`src/rtl/rf_wb_arbiter.sv`:
```
// rf_wb_arbiter: round-robin write-back arbiter for the integer register file
// write port, with a one-entry registered output stage and a destination
// scoreboard that drives the issue-stage hazard stall.
// Optional feature macro: RF_WB_BYPASS_EN (adds byp_* ports and lets a source
// or destination that is being written this cycle bypass the stall).
module rf_wb_arbiter #(
    parameter int unsigned NREQ = 3,
    parameter int unsigned XLEN = 64
) (
    input  logic                 clk,
    input  logic                 rst,
    input  logic [NREQ-1:0]      req_valid,
    input  logic [NREQ*5-1:0]    req_rdc,
    input  logic [NREQ*XLEN-1:0] req_data,
    output logic [NREQ-1:0]      req_ready,
    output logic                 RF_W,
    output logic [4:0]           rdc,
    output logic [XLEN-1:0]      rd,
    input  logic                 iss_valid,
    input  logic [4:0]           iss_rs1c,
    input  logic [4:0]           iss_rs2c,
    input  logic [4:0]           iss_rdc,
    output logic                 iss_stall,
`ifdef RF_WB_BYPASS_EN
    output logic                 byp_valid,
    output logic [4:0]           byp_rdc,
    output logic [XLEN-1:0]      byp_data,
`endif
    output logic [31:0]          busy
);

    localparam int unsigned PW = (NREQ > 1) ? $clog2(NREQ) : 1;

    logic [PW-1:0]   ptr;
    logic [PW-1:0]   ptr_next;
    logic [PW-1:0]   idx_hi;
    logic [PW-1:0]   idx_lo;
    logic [PW-1:0]   gidx;
    logic            hit_hi;
    logic            hit_lo;
    logic            grant;
    logic [4:0]      sel_rdc;
    logic [XLEN-1:0] sel_data;
    logic [31:0]     busy_next;
    logic            alloc;
    logic            haz_rs1;
    logic            haz_rs2;
    logic            haz_rd;

    // Round-robin pick: lowest valid index at or above ptr, else lowest valid overall.
    always_comb begin
        hit_hi    = 1'b0;
        hit_lo    = 1'b0;
        idx_hi    = '0;
        idx_lo    = '0;
        req_ready = '0;
        sel_rdc   = '0;
        sel_data  = '0;
        for (int i = NREQ - 1; i >= 0; i--) begin
            if (req_valid[i]) begin
                hit_lo = 1'b1;
                idx_lo = PW'(i);
                if (PW'(i) >= ptr) begin
                    hit_hi = 1'b1;
                    idx_hi = PW'(i);
                end
            end
        end
        grant = hit_lo & ~rst;
        gidx  = hit_hi ? idx_hi : idx_lo;
        for (int i = 0; i < NREQ; i++) begin
            if (grant && (PW'(i) == gidx)) begin
                req_ready[i] = 1'b1;
                sel_rdc      = req_rdc[i*5 +: 5];
                sel_data     = req_data[i*XLEN +: XLEN];
            end
        end
        ptr_next = (gidx == PW'(NREQ - 1)) ? '0 : gidx + PW'(1);
    end

    // Output stage and rotation pointer; a grant to x0 is consumed without a write.
    always_ff @(posedge clk) begin
        if (rst) begin
            RF_W <= 1'b0;
            rdc  <= '0;
            rd   <= '0;
            ptr  <= '0;
        end else begin
            RF_W <= grant && (sel_rdc != 5'd0);
            if (grant) begin
                rdc <= sel_rdc;
                rd  <= sel_data;
                ptr <= ptr_next;
            end
        end
    end

    // Hazard detection; with bypass, a register written this cycle is not a hazard.
    always_comb begin
`ifdef RF_WB_BYPASS_EN
        haz_rs1 = busy[iss_rs1c] & ~(RF_W & (iss_rs1c == rdc));
        haz_rs2 = busy[iss_rs2c] & ~(RF_W & (iss_rs2c == rdc));
        haz_rd  = busy[iss_rdc]  & ~(RF_W & (iss_rdc  == rdc));
`else
        haz_rs1 = busy[iss_rs1c];
        haz_rs2 = busy[iss_rs2c];
        haz_rd  = busy[iss_rdc];
`endif
        iss_stall = iss_valid & (haz_rs1 | haz_rs2 | haz_rd);
        alloc     = iss_valid & ~iss_stall & (iss_rdc != 5'd0);
    end

    // Scoreboard next state: clear on write-back, then set on issue so set wins.
    always_comb begin
        busy_next = busy;
        if (RF_W) begin
            busy_next[rdc] = 1'b0;
        end
        if (alloc) begin
            busy_next[iss_rdc] = 1'b1;
        end
        busy_next[0] = 1'b0;
    end

    // Scoreboard register.
    always_ff @(posedge clk) begin
        if (rst) begin
            busy <= '0;
        end else begin
            busy <= busy_next;
        end
    end

`ifdef RF_WB_BYPASS_EN
    assign byp_valid = RF_W;
    assign byp_rdc   = rdc;
    assign byp_data  = rd;
`endif

endmodule
```
`config.mk`:
```
export PLATFORM = ihp-sg13g2
export DESIGN_NAME = rf_wb_arbiter
export DESIGN_NICKNAME = d
export VERILOG_FILES = /design/src/rtl/rf_wb_arbiter.sv
export SDC_FILE = /design/constraint.sdc
export NUM_CORES = 1
export LEC_CHECK = 0
export BUFFER_PORTS_ARGS = -buffer_cell sg13g2_buf_2
export CORE_MARGIN = 30
export CORE_UTILIZATION = 45
export CTS_CLUSTER_DIAMETER = 100
export CTS_CLUSTER_SIZE = 6
export DETAILED_ROUTE_END_ITERATION = 16
export PLACE_DENSITY_LB_ADDON = 0.2
export SLEW_MARGIN = 25
export SYNTH_ARGS = -nofsm -noshare
export SYNTH_HDL_FRONTEND = slang
export SYNTH_SLANG_ARGS = --single-unit
```
`constraint.sdc`:
```
create_clock -name clk -period 1.4 [get_ports clk]
set_input_delay 0.21 -clock clk [delete_from_list [all_inputs] [get_ports clk]]
set_output_delay 0.21 -clock clk [all_outputs]
set_load 0.005 [all_outputs]
```
* Word level (Yosys, flattened, before mapping)
Index checks and enable logic that the tools add are counted.
Storage, ports and cells: register bits after elaboration 104, latch bits 0, bits in writable memories 0, ROM bits 0, logic and storage cells 80, memories kept 0
Cells by class: add/sub/neg operators 1, multipliers 0, divide/modulo/power cells 0, order comparisons 9, equality and inequality tests 3, shift operators 0, mux-type cells 41, bitwise operators 11, reduce and logical (&&, ||, !) cells 9
Operator list (number):
- 64-bit 2-to-1 mux | 3
- 32-bit 2-to-1 mux | 2
- 32-bit bitwise AND | 1
- 32-bit inverter | 1
- 32-bit bitwise OR | 1
- 5-bit by 6-bit less-than comparator with 1-bit output, second input constant | 4
- 2-bit 2-to-1 mux | 11
- 1-bit 2-to-1 mux | 17
- 1-bit binary-select mux with 5-bit select | 3
- 5-bit 2-to-1 mux | 3
- 1-bit demux with 5-bit select | 2
- 5-bit by 1-bit greater-or-equal comparator with 1-bit output, second input constant | 2
- 5-bit nonzero test | 2
- 1-bit logical AND | 6
- 1-bit bitwise AND | 4
- 1-bit by 2-bit greater-or-equal comparator with 1-bit output, first input constant | 2
- 2-bit by 1-bit adder with 2-bit output, second input constant | 1
- 1-bit by 2-bit equality test with 1-bit output, first input constant | 1
- 2-bit equality test, first input constant | 1
- 2-bit equality test, second input constant | 1
- 2-bit greater-or-equal comparator, first input constant | 1
- 2-bit zero test | 1
- 1-bit inverter | 2
- 1-bit bitwise OR | 2

* Depth between registers and ports, before layout
Gate-level depths: netlist of run 1.
depth in word-level cells 15, mapped depth 10, gate-level depth less buffers 6

* Worst setup path before layout of run 1
No wires, ideal clock.
path type input -> register, start input port iss_rs2c[2], end register busy[10], library setup time 0.129 ns, arrival time 1.350 ns, data required time 1.271 ns, path slack -0.079 ns, stages 9, buffers on the path 3, cell sequence buf_16 mux4_1 o21ai_1 a21oi_1 nor4_2 nand4_1 buf_4 buf_16 o21ai_1
On the way: cells in the longest elaborated chain, start to end 9
RTL lines:
- start, declared | RTL line 21 | input logic [4:0] iss_rs2c,
- 1-bit binary-select mux with 5-bit select | RTL line 106 | haz_rs2 = busy[iss_rs2c];
- 1-bit 2-to-1 mux (not written as such) | RTL line 106
- 1-bit bitwise OR (2 in series) | RTL line 109 | iss_stall = iss_valid & (haz_rs1 | haz_rs2 | haz_rd);
- 1-bit bitwise AND | RTL line 109
- 1-bit inverter | RTL line 110 | alloc = iss_valid & ~iss_stall & (iss_rdc != 5'd0);
- 1-bit bitwise AND (2 in series) | RTL line 110
- 32-bit 2-to-1 mux | RTL line 119 | if (alloc) begin
- end signal, assigned | RTL line 130 | busy <= busy_next;
- end, declared | RTL line 29 | output logic [31:0] busy
Every way passes these cells. The select of a mux whose other input is x is not followed. A chain may end at the register's enable or synchronous reset.

* Worst setup path in the final report of run 1
start register busy[17], end output port iss_stall
On the way: cells in the longest elaborated chain, start to end 5
RTL lines:
- 1-bit binary-select mux with 5-bit select (on tied branches) | RTL line 105, 106
- 1-bit 2-to-1 mux (on tied branches) | RTL line 105, 106
- 1-bit bitwise OR | RTL line 109
- 1-bit bitwise OR * | RTL line 109
- 1-bit bitwise AND * | RTL line 109
- end, declared | RTL line 23 | output logic iss_stall,
Every way passes the cells marked *; elsewhere a longest branch is shown, timed or not. The select of a mux whose other input is x is not followed.

==> results.tsv, run 1 <==
stage	metric	value	unit
grt	antenna_found_initial	0	
clock_tree	cts_root_buf	buf_8	
critical_path	path_class	reg -> out	
route	firstDrtPassIters	4	
placed_design	post_dp_cell_area	15970	um2
critical_path	required	1.19	ns
grt	grt-ovfl-total	0	
floorplan	ioPinCount	334	
final_layout	fin_area	17270	um2
placed_design	dp_hpwl	33190	um
yosys	syn-cell-area	11810	um2
timing	worst_slack	-0.2167	ns
critical_path	endpoint_kind	output pin	
power	power_density	473.5	nW/um2
grt	grt_util_all_layers	10.42	%
clock_tree	tritoncts	done	
floorplan	chipWidth	222.0	um
power	ir_drop	18.19	mV
yosys	ys_ff_latch	103	
placed_design	routabilityCongestion	0.6404	
floorplan	start_util	46.12	%
grt	first_global_vias	7362	
placed_design	dp.cells	1233	
yosys	netlist_instances	751	
timing	slew_headroom	85.42	%
clock_tree	path_clk_slew	0.03	ns
floorplan	core_area	25600	um2
flow_run	drv_cap	0	
route	drtAntennaViolNets	0	
floorplan	die_y	222.0	um
route	drt_iter0_drc	438	
final_layout	final_common_cell	buf_2	
timing	rsz0062_at_grt	true	
timing	fmaxAchievable	618.6	MHz
outcome	violations	max-fanout violations, negative setup slack	
timing	worstMarginPinSlew	0.3655	ns
final_layout	num-fill-cells	1324	
clock_tree	clockBufferDepth	2	
route	via_per_inst	5.630	
timing	setup_violations	23	
grt	grt_pass1_wl	55920	um
yosys	seq_area_frac_synth	42.74	%
clock_tree	clock-sinks	103	
route	post-route-drc-count	0	
timing	fin_skew	0.003763	ns
critical_path	r2r_cells	10	
placed_design	portBuffers	332	
route	wl_metal2	20300	um
final_layout	utilization	67.46	%
final_layout	final_layout_size_suffix_gt1_share	34.53	%
clock_tree	cts_buffers	17	
final_layout	antennaDiodeCount	0	
final_layout	final_cells	1283	
timing	drv_slew	0	
critical_path	start_kind	flop	
timing	fin_crit_sh	115.5	%
floorplan	rows	42	
yosys	ys_warn_count	1	
grt	grt_start_max_net_pins	17	
final_layout	nNetsFinal	1504	
route	highest-signal-layer	Metal5	
route	routed_wl	39670	um
route	wl_metal3	17970	um
route	metal4_length	1310	um
final_layout	layout_common_cells	buf_2, nand2_1, tiehi	
floorplan	die-area	49280	um2
hold_path	hold_path.class	in -> reg	
outcome	status	finished with violations	
power	leakagePower	0.6371	uW
timing	drv_fanout	1	
hold_path	min_path_cells	2	
placed_design	place_worst_setup_slack	-0.1528	ns
critical_path	crit_fanout	3	
timing	period_needed	1.617	ns
yosys	avgSynthCellArea	15.72	um2
clock_tree	htreeDepth	4	
timing	hold_viol	0	
floorplan	nWellTaps	0	
route	vias	7223	
yosys	yosys.cell_types.count	33	
route	wire_per_inst	30.92	um
final_layout	area_growth	46.28	%
clock_tree	clock_latency	0.30	ns
critical_path	critPathArrivalTime	1.41	ns
[worst max-delay path, cell delays in order, from the launching register on]
cell	delay [ns]
dfrbpq_2	0.20
buf_4	0.09
mux4_1	0.19
o21ai_1	0.09
a21oi_1	0.06
nor4_2	0.13
and4_1	0.21
a21oi_2	0.06
buf_2	0.08
[state kept, by name, summed over array words and instances, names as in the netlist]
register and count:
rd 64, busy 31, rdc 5, ptr 2
RF_W 1
[stage by stage]
step | setup TNS [ns] | power [uW] | hold slack [ns]
6_report | -1.096 | 8179 | 0.08436
5_1_grt | -2.464 | 8453 | 0.06677
4_1_cts | -1.696 | 8165 | 0.06789
3_5_place_dp | -3.323 | 5523 | 0.2871
3_3_place_gp | -2.583 | 5506 | 0.2809
2_1_floorplan | -1.047 | 4928 | 0.2808
[routing by layer]
| metal | up-vias | global-route usage, % |
|---|---|---|
| Metal3 | 197 | 17.21 |
| Metal5 | - | 0.07821 |
| Metal2 | 3258 | 25.03 |
| Metal1 | 3760 | - |
| Metal4 | 8 | 0.1425 |
[area by class of cell]
class / count / area [um2] / area share (%)
Multi-Input combinational cell: 562 / 6031 / 34.92
Sequential cell: 103 / 5088 / 29.45
Timing Repair Buffer: 474 / 4523 / 26.19
Tie cell: 104 / 754.8 / 4.370
Clock buffer: 17 / 749.3 / 4.338
Inverter: 14 / 78.02 / 0.4517
Clock inverter: 9 / 48.99 / 0.2836
[synth_stat cells (all sizes together)]
| library cell | n | area [um2] |
|---|---|---|
| nand2b | 14 | 127.0 |
| nand3 | 4 | 36.29 |
| and4 | 4 | 59.88 |
| a21o | 66 | 838.3 |
| nand4 | 9 | 97.98 |
| and2 | 2 | 18.14 |
| tielo | 1 | 7.258 |
| buf | 70 | 729.4 |
| inv | 14 | 78.02 |
| tiehi | 1 | 7.258 |
| nor3 | 14 | 141.5 |
| mux4 | 13 | 495.3 |
| nand2 | 110 | 798.3 |
| nor2 | 15 | 108.9 |
| a221oi | 9 | 130.6 |
| o21ai | 74 | 671.3 |
| nand3b | 3 | 38.10 |
| dfrbpq | 103 | 5046 |
| or2 | 2 | 18.14 |
| mux2 | 18 | 326.6 |
| a22oi | 65 | 705.2 |
| and3 | 2 | 25.40 |
| nor4 | 9 | 130.6 |
| a21oi | 75 | 680.4 |
| nor2b | 54 | 489.9 |
[cells by family (layout without fill, tap and decap cells)]
group	after synthesis	in the layout	synth area share, %
other	2	104	0.1230
multiplexers	31	31	6.962
flip-flops	103	103	42.74
AO/OA/AOI/OAI	289	289	25.63
buffers and inverters	84	514	6.839
AND/OR/NAND/NOR	242	242	17.70
[final timing paths]
check	from	endpoint	slack [ns]
worst max-delay path	busy[17]	iss_stall	-0.22
worst min-delay path	rst	rdc[0]	0.08
worst max register to register	busy[17]	busy[6]	-0.06
worst min register to register	rd[43]	rd[43]	0.29
[what timing repair did]
item | CTS | global route
pin swaps | 15 | 18
gates resized for setup | 37 | 29
hold buffers | 0 | 0
setup buffers | 16 | 22
endpoints found under the setup margin | 13 | 72
[where the power goes]
group | switching (uW) | internal (uW)
clock network | 860 | 1730
logic | 616 | 679
registers | 74.8 | 4220
total | 1550 | 6630
(Power assumes the default switching activity.)
==> inputs of run 2 (changes only) <==
Settings changed: MAX_ROUTING_LAYER set to Metal4.
==> results.tsv, run 2 (same netlist as run 1, synthesis figures left out) <==
stage	metric	value	unit
timing	setup_violations	23	
flow_run	drv_cap	0	
floorplan	nWellTaps	0	
route	wl_metal3	18100	um
final_layout	top_register	rd	
power	leakagePower	0.6371	uW
final_layout	final_layout_size_suffix_gt1_share	34.53	%
final_layout	reg.largest.list	rd (64), busy (31), rdc (5)	
timing	rsz0062_at_grt	true	
clock_tree	path_clk_slew	0.03	ns
timing	period_needed	1.628	ns
critical_path	endpoint_kind	output pin	
grt	grt_start_max_net_pins	17	
timing	tns	-1.271	ns
critical_path	crit_top_cell	nor4_2	
timing	fin_crit_sh	116.3	%
route	metal4_length	1160	um
grt	antenna_found_initial	0	
final_layout	layout_common_cells	buf_2, nand2_1, tiehi	
timing	drv_fanout	1	
power	ir_drop	18.30	mV
clock_tree	cts_root_buf	buf_8	
clock_tree	cts_buffers	17	
floorplan	start_util	46.12	%
final_layout	nNetsFinal	1504	
floorplan	die-area	49280	um2
critical_path	crit_path_max_incr_delay	0.21	ns
timing	hold_viol	0	
floorplan	core_area	25600	um2
grt	grt-ovfl-total	0	
route	drtAntennaViolNets	0	
critical_path	critPathArrivalTime	1.42	ns
clock_tree	clockBufferDepth	2	
route	wl_metal2	20480	um
route	drt_iter0_drc	421	
timing	worstMarginPinSlew	0.3633	ns
outcome	violations	max-fanout violations, negative setup slack	
critical_path	start_kind	flop	
critical_path	crit_path_cell_trace	buf_8 > mux2_1 > o21ai_1 > nor4_2 > nor4_2 > and4_1 > a21oi_2 > buf_2	
route	post-route-drc-count	0	
grt	first_global_vias	7413	
timing	slew_headroom	85.51	%
hold_path	hold_path.class	in -> reg	
timing	fin_skew	0.003763	ns
critical_path	path_class	reg -> out	
final_layout	area_growth	46.28	%
critical_path	crit_fanout	3	
route	via_per_inst	5.640	
outcome	status	finished with violations	
grt	grt_pass1_wl	55980	um
final_layout	largest_reg_flops	64	
floorplan	chipWidth	222.0	um
clock_tree	htreeDepth	4	
final_layout	final_common_cell	buf_2	
route	firstDrtPassIters	4	
critical_path	required	1.19	ns
floorplan	rows	42	
critical_path	crit_path_top_delay_cell	and4_1	
power	p_total	8187	uW
placed_design	portBuffers	332	
timing	drv_slew	0	
critical_path	crit_family	simple AND/OR/NAND/NOR gates	
timing	worst_slack	-0.2284	ns
clock_tree	clock_latency	0.30	ns
route	wire_per_inst	30.97	um
final_layout	antennaDiodeCount	0	
floorplan	ioPinCount	334	
placed_design	place_worst_setup_slack	-0.1528	ns
clock_tree	clock-sinks	103	
power	power_density	474.0	nW/um2
floorplan	die_y	222.0	um
placed_design	routabilityCongestion	0.8109	
clock_tree	tritoncts	done	
critical_path	critical_path_buf_inv_count	2	
grt	grt_util_all_layers	14.42	%
placed_design	dp_hpwl	33190	um
route	vias	7236	
route	routed_wl	39730	um
timing	fmaxAchievable	614.1	MHz
[run 2: cell counts in the layout (fill, tap and decap cells not counted)]
No cell type changed its count.
[run 2: final cells by class]
type                    count  area, um2
tie cells                 104      754.8
fillers                  1324       8332
clock inverters             9      48.99
flip-flops and latches    103       5088
multi-input cells         562       6031
inverters                  14      78.02
repair buffers            474       4523
clock buffers              17      749.3
[run 2: worst paths after layout]
| kind | start | endpoint | slack (ns) | depth (start not counted) |
|---|---|---|---|---|
| worst min register to register | rd[43] | rd[43] | 0.29 | 2 |
| worst max register to register | busy[17] | busy[6] | -0.07 | 10 |
| worst max-delay path | busy[17] | iss_stall | -0.23 | 8 |
| worst min-delay path | rst | rdc[0] | 0.08 | 2 |
[run 2: per-stage QoR]
stage,cells,utilization (%),cell area [um2],hold slack [ns]
floorplan,853,-,12610,0.2808
global placement,1233,62.37,15970,0.2809
detailed placement,1233,62.37,15970,0.2871
CTS,1272,66.43,17010,0.06789
global route,1283,67.46,17270,0.06632
finish,1283,67.46,17270,0.08280
[run 2: routing by layer]
metal	global-route usage (%)	vias to the layer above	share of wire, %
Metal5	-	-	0
Metal4	0.1336	0	2.9
Metal1	-	3757	-
Metal3	17.29	187	46
Metal2	25.05	3292	52
[run 2: where the power goes]
part | total (uW) | internal (uW) | switching [uW]
combinational | 1300 | 679 | 619
sequential | 4290 | 4220 | 74.1
clock | 2600 | 1730 | 865
total | 8190 | 6630 | 1560
[run 2: timing repair]
| action | 4_1_cts | 5_1_grt |
|---|---|---|
| gates cloned | 0 | 0 |
| setup buffers | 16 | 22 |
| endpoints found under the setup margin | 13 | 72 |
| resized for setup | 37 | 29 |
| pin swaps | 15 | 18 |
| hold buffers | 0 | 0 |
[run 2: worst register-to-register path, stage by stage (launching register included)]
cell      delay, ns
dfrbpq_2       0.20
buf_8          0.08
mux2_1         0.11
o21ai_1        0.12
nor4_2         0.08
nor4_2         0.18
buf_2          0.13
nand4_1        0.12
buf_4          0.14
buf_8          0.09
o21ai_1        0.09
==> inputs of run 3 (changes only) <==
--- a/config.mk
+++ b/config.mk
@@ -14,4 +14,5 @@
 export MAX_ROUTING_LAYER = Metal4
 export PLACE_DENSITY_LB_ADDON = 0.2
+export SKIP_LAST_GASP = 1
 export SLEW_MARGIN = 25
 export SYNTH_ARGS = -nofsm -noshare
==> constraint.sdc (replaced) <==
create_clock -name clk -period 1.4 [get_ports clk]
set_input_delay 0.21 -clock clk [delete_from_list [all_inputs] [get_ports clk]]
set_output_delay 0.21 -clock clk [all_outputs]
set_load 0.05 [all_outputs]
==> results.tsv, run 3 (same netlist as run 1, synthesis figures left out) <==
stage	metric	value	unit
outcome	status	finished with violations	
outcome	violations	max-fanout violations, negative setup slack	
timing	rsz0062_at_grt	true	
floorplan	start_util	46.12	%
timing	hold_viol	0	
final_layout	num-fill-cells	1306	
timing	fin_skew	0.01056	ns
grt	first_global_vias	7492	
hold_path	hold_path.class	in -> reg	
final_layout	final_layout_size_suffix_gt1_share	34.38	%
timing	tns	-3.092	ns
critical_path	start_kind	flop	
timing	setup_violations	49	
floorplan	rows	42	
floorplan	ioPinCount	334	
timing	worst_slack	-0.2390	ns
clock_tree	clockBufferDepth	2	
clock_tree	path_clk_slew	0.03	ns
critical_path	critPathArrivalTime	1.43	ns
placed_design	place_worst_setup_slack	-0.2175	ns
hold_path	holdPathEnd	rd[14]	
hold_path	min_path_cells	4	
floorplan	nWellTaps	0	
route	drtAntennaViolNets	0	
final_layout	fin_area	17560	um2
power	ir_drop	7.325	mV
flow_run	drv_cap	0	
floorplan	die_y	222.0	um
clock_tree	clock-sinks	103	
final_layout	antennaDiodeCount	0	
clock_tree	postCtsHoldBufs	0	
placed_design	routabilityCongestion	0.8146	
power	leakagePower	0.6220	uW
critical_path	path_class	reg -> out	
timing	period_needed	1.639	ns
timing	slew_headroom	86.29	%
grt	antenna_found_initial	0	
clock_tree	cts_root_buf	buf_8	
clock_tree	cts_buffers	17	
final_layout	final_cells	1309	
grt	grt_util_all_layers	14.66	%
final_layout	layout_common_cells	buf_2, buf_1, nand2_1	
placed_design	dp.cells	1254	
critical_path	reg2reg_from	busy[5]	
route	firstDrtPassIters	4	
timing	drv_slew	0	
route	drt_iter0_drc	455	
placed_design	dp_hpwl	34140	um
floorplan	die-area	49280	um2
timing	drv_fanout	1	
critical_path	crit_fanout	4	
timing	worstMarginPinSlew	0.3438	ns
critical_path	timing.rr.end	busy[5]	
clock_tree	htreeDepth	4	
placed_design	portBuffers	332	
placed_design	post_dp_cell_area	16270	um2
grt	grt-ovfl-total	0	
critical_path	r2r_cells	11	
clock_tree	clock_latency	0.31	ns
critical_path	reg2reg_setup_slack	-0.12	ns
floorplan	core_area	25600	um2
final_layout	largest_reg_flops	64	
final_layout	nNetsFinal	1525	
final_layout	top_register	rd	
critical_path	required	1.19	ns
grt	grt_pass1_wl	57090	um
route	post-route-drc-count	0	
final_layout	final_common_cell	buf_2	
route	vias	7465	
clock_tree	tritoncts	done	
final_layout	area_growth	48.69	%
route	routed_wl	40290	um
grt	grt_start_max_net_pins	17	
power	power_density	489.0	nW/um2
route	wire_per_inst	30.78	um
floorplan	chipWidth	222.0	um
timing	fin_crit_sh	117.1	%
critical_path	endpoint_kind	output pin	
route	via_per_inst	5.703	
hold_path	worstHoldStart	req_data[142]	
final_layout	reg.largest.list	rd (64), busy (31), rdc (5)	
timing	fmaxAchievable	610.1	MHz
## run 3: repair_timing
action / 4_1_cts / 5_1_grt
pin swaps: 4 / 16
endpoints found under the hold margin: 0 / 0
resized for setup: 18 / 26
setup endpoints to repair: 30 / 40
setup buffers: 39 / 20
## run 3: worst max path at each step
| stage | slack [ns] | end | start |
|---|---|---|---|
| after floorplan | -0.1 | iss_stall | iss_rs2c[2] |
| after global placement | -0.18 | iss_stall | iss_rs2c[2] |
| after detailed placement | -0.22 | busy[19] | iss_rs2c[2] |
| after CTS | -0.27 | iss_stall | busy[5] |
| after global routing | -0.33 | iss_stall | busy[4] |
| final | -0.24 | iss_stall | busy[5] |
## run 3: per-layer routing
metal,vias to the layer above,GRT usage [%],routed length [um]
Metal1,3805,-,-
Metal2,3420,25.66,20630
Metal3,240,17.28,18070
Metal4,0,0.3295,1589
Metal5,-,-,0
## run 3: cell type report
cell class	count	area (um2)	area share [%]
timing repair buffer	495	4756	27.08
clock inverter	9	48.99	0.2790
tie	104	754.8	4.299
inverter	14	78.02	0.4444
sequential	103	5089	28.99
multi-input combinational	562	6046	34.43
clock buffer	22	785.6	4.475
## run 3: where the power goes
| group | switching, uW | total, uW | internal (uW) |
|---|---|---|---|
| registers | 73.6 | 4290 | 4220 |
| clock network | 874 | 2650 | 1770 |
| logic | 937 | 1650 | 711 |
## run 3: per-stage QoR
step / power, uW / hold WS (ns) / util [%]
after detailed placement: 5880 / 0.2846 / 63.53
after floorplan: 5237 / 0.3123 / -
after global routing: 8866 / 0.1068 / 68.57
after global placement: 5866 / 0.2840 / 63.50
final: 8586 / 0.1537 / 68.57
after CTS: 8570 / 0.1208 / 67.35
## run 3: critical path, stage by stage (launching register included)
cell and delay, ns:
dfrbpq_2 0.20, buf_1 0.09, mux4_1 0.19, nor2b_1 0.08, nor4_2 0.06, nor4_2 0.13
and4_1 0.19, a21oi_2 0.08, buf_8 0.10
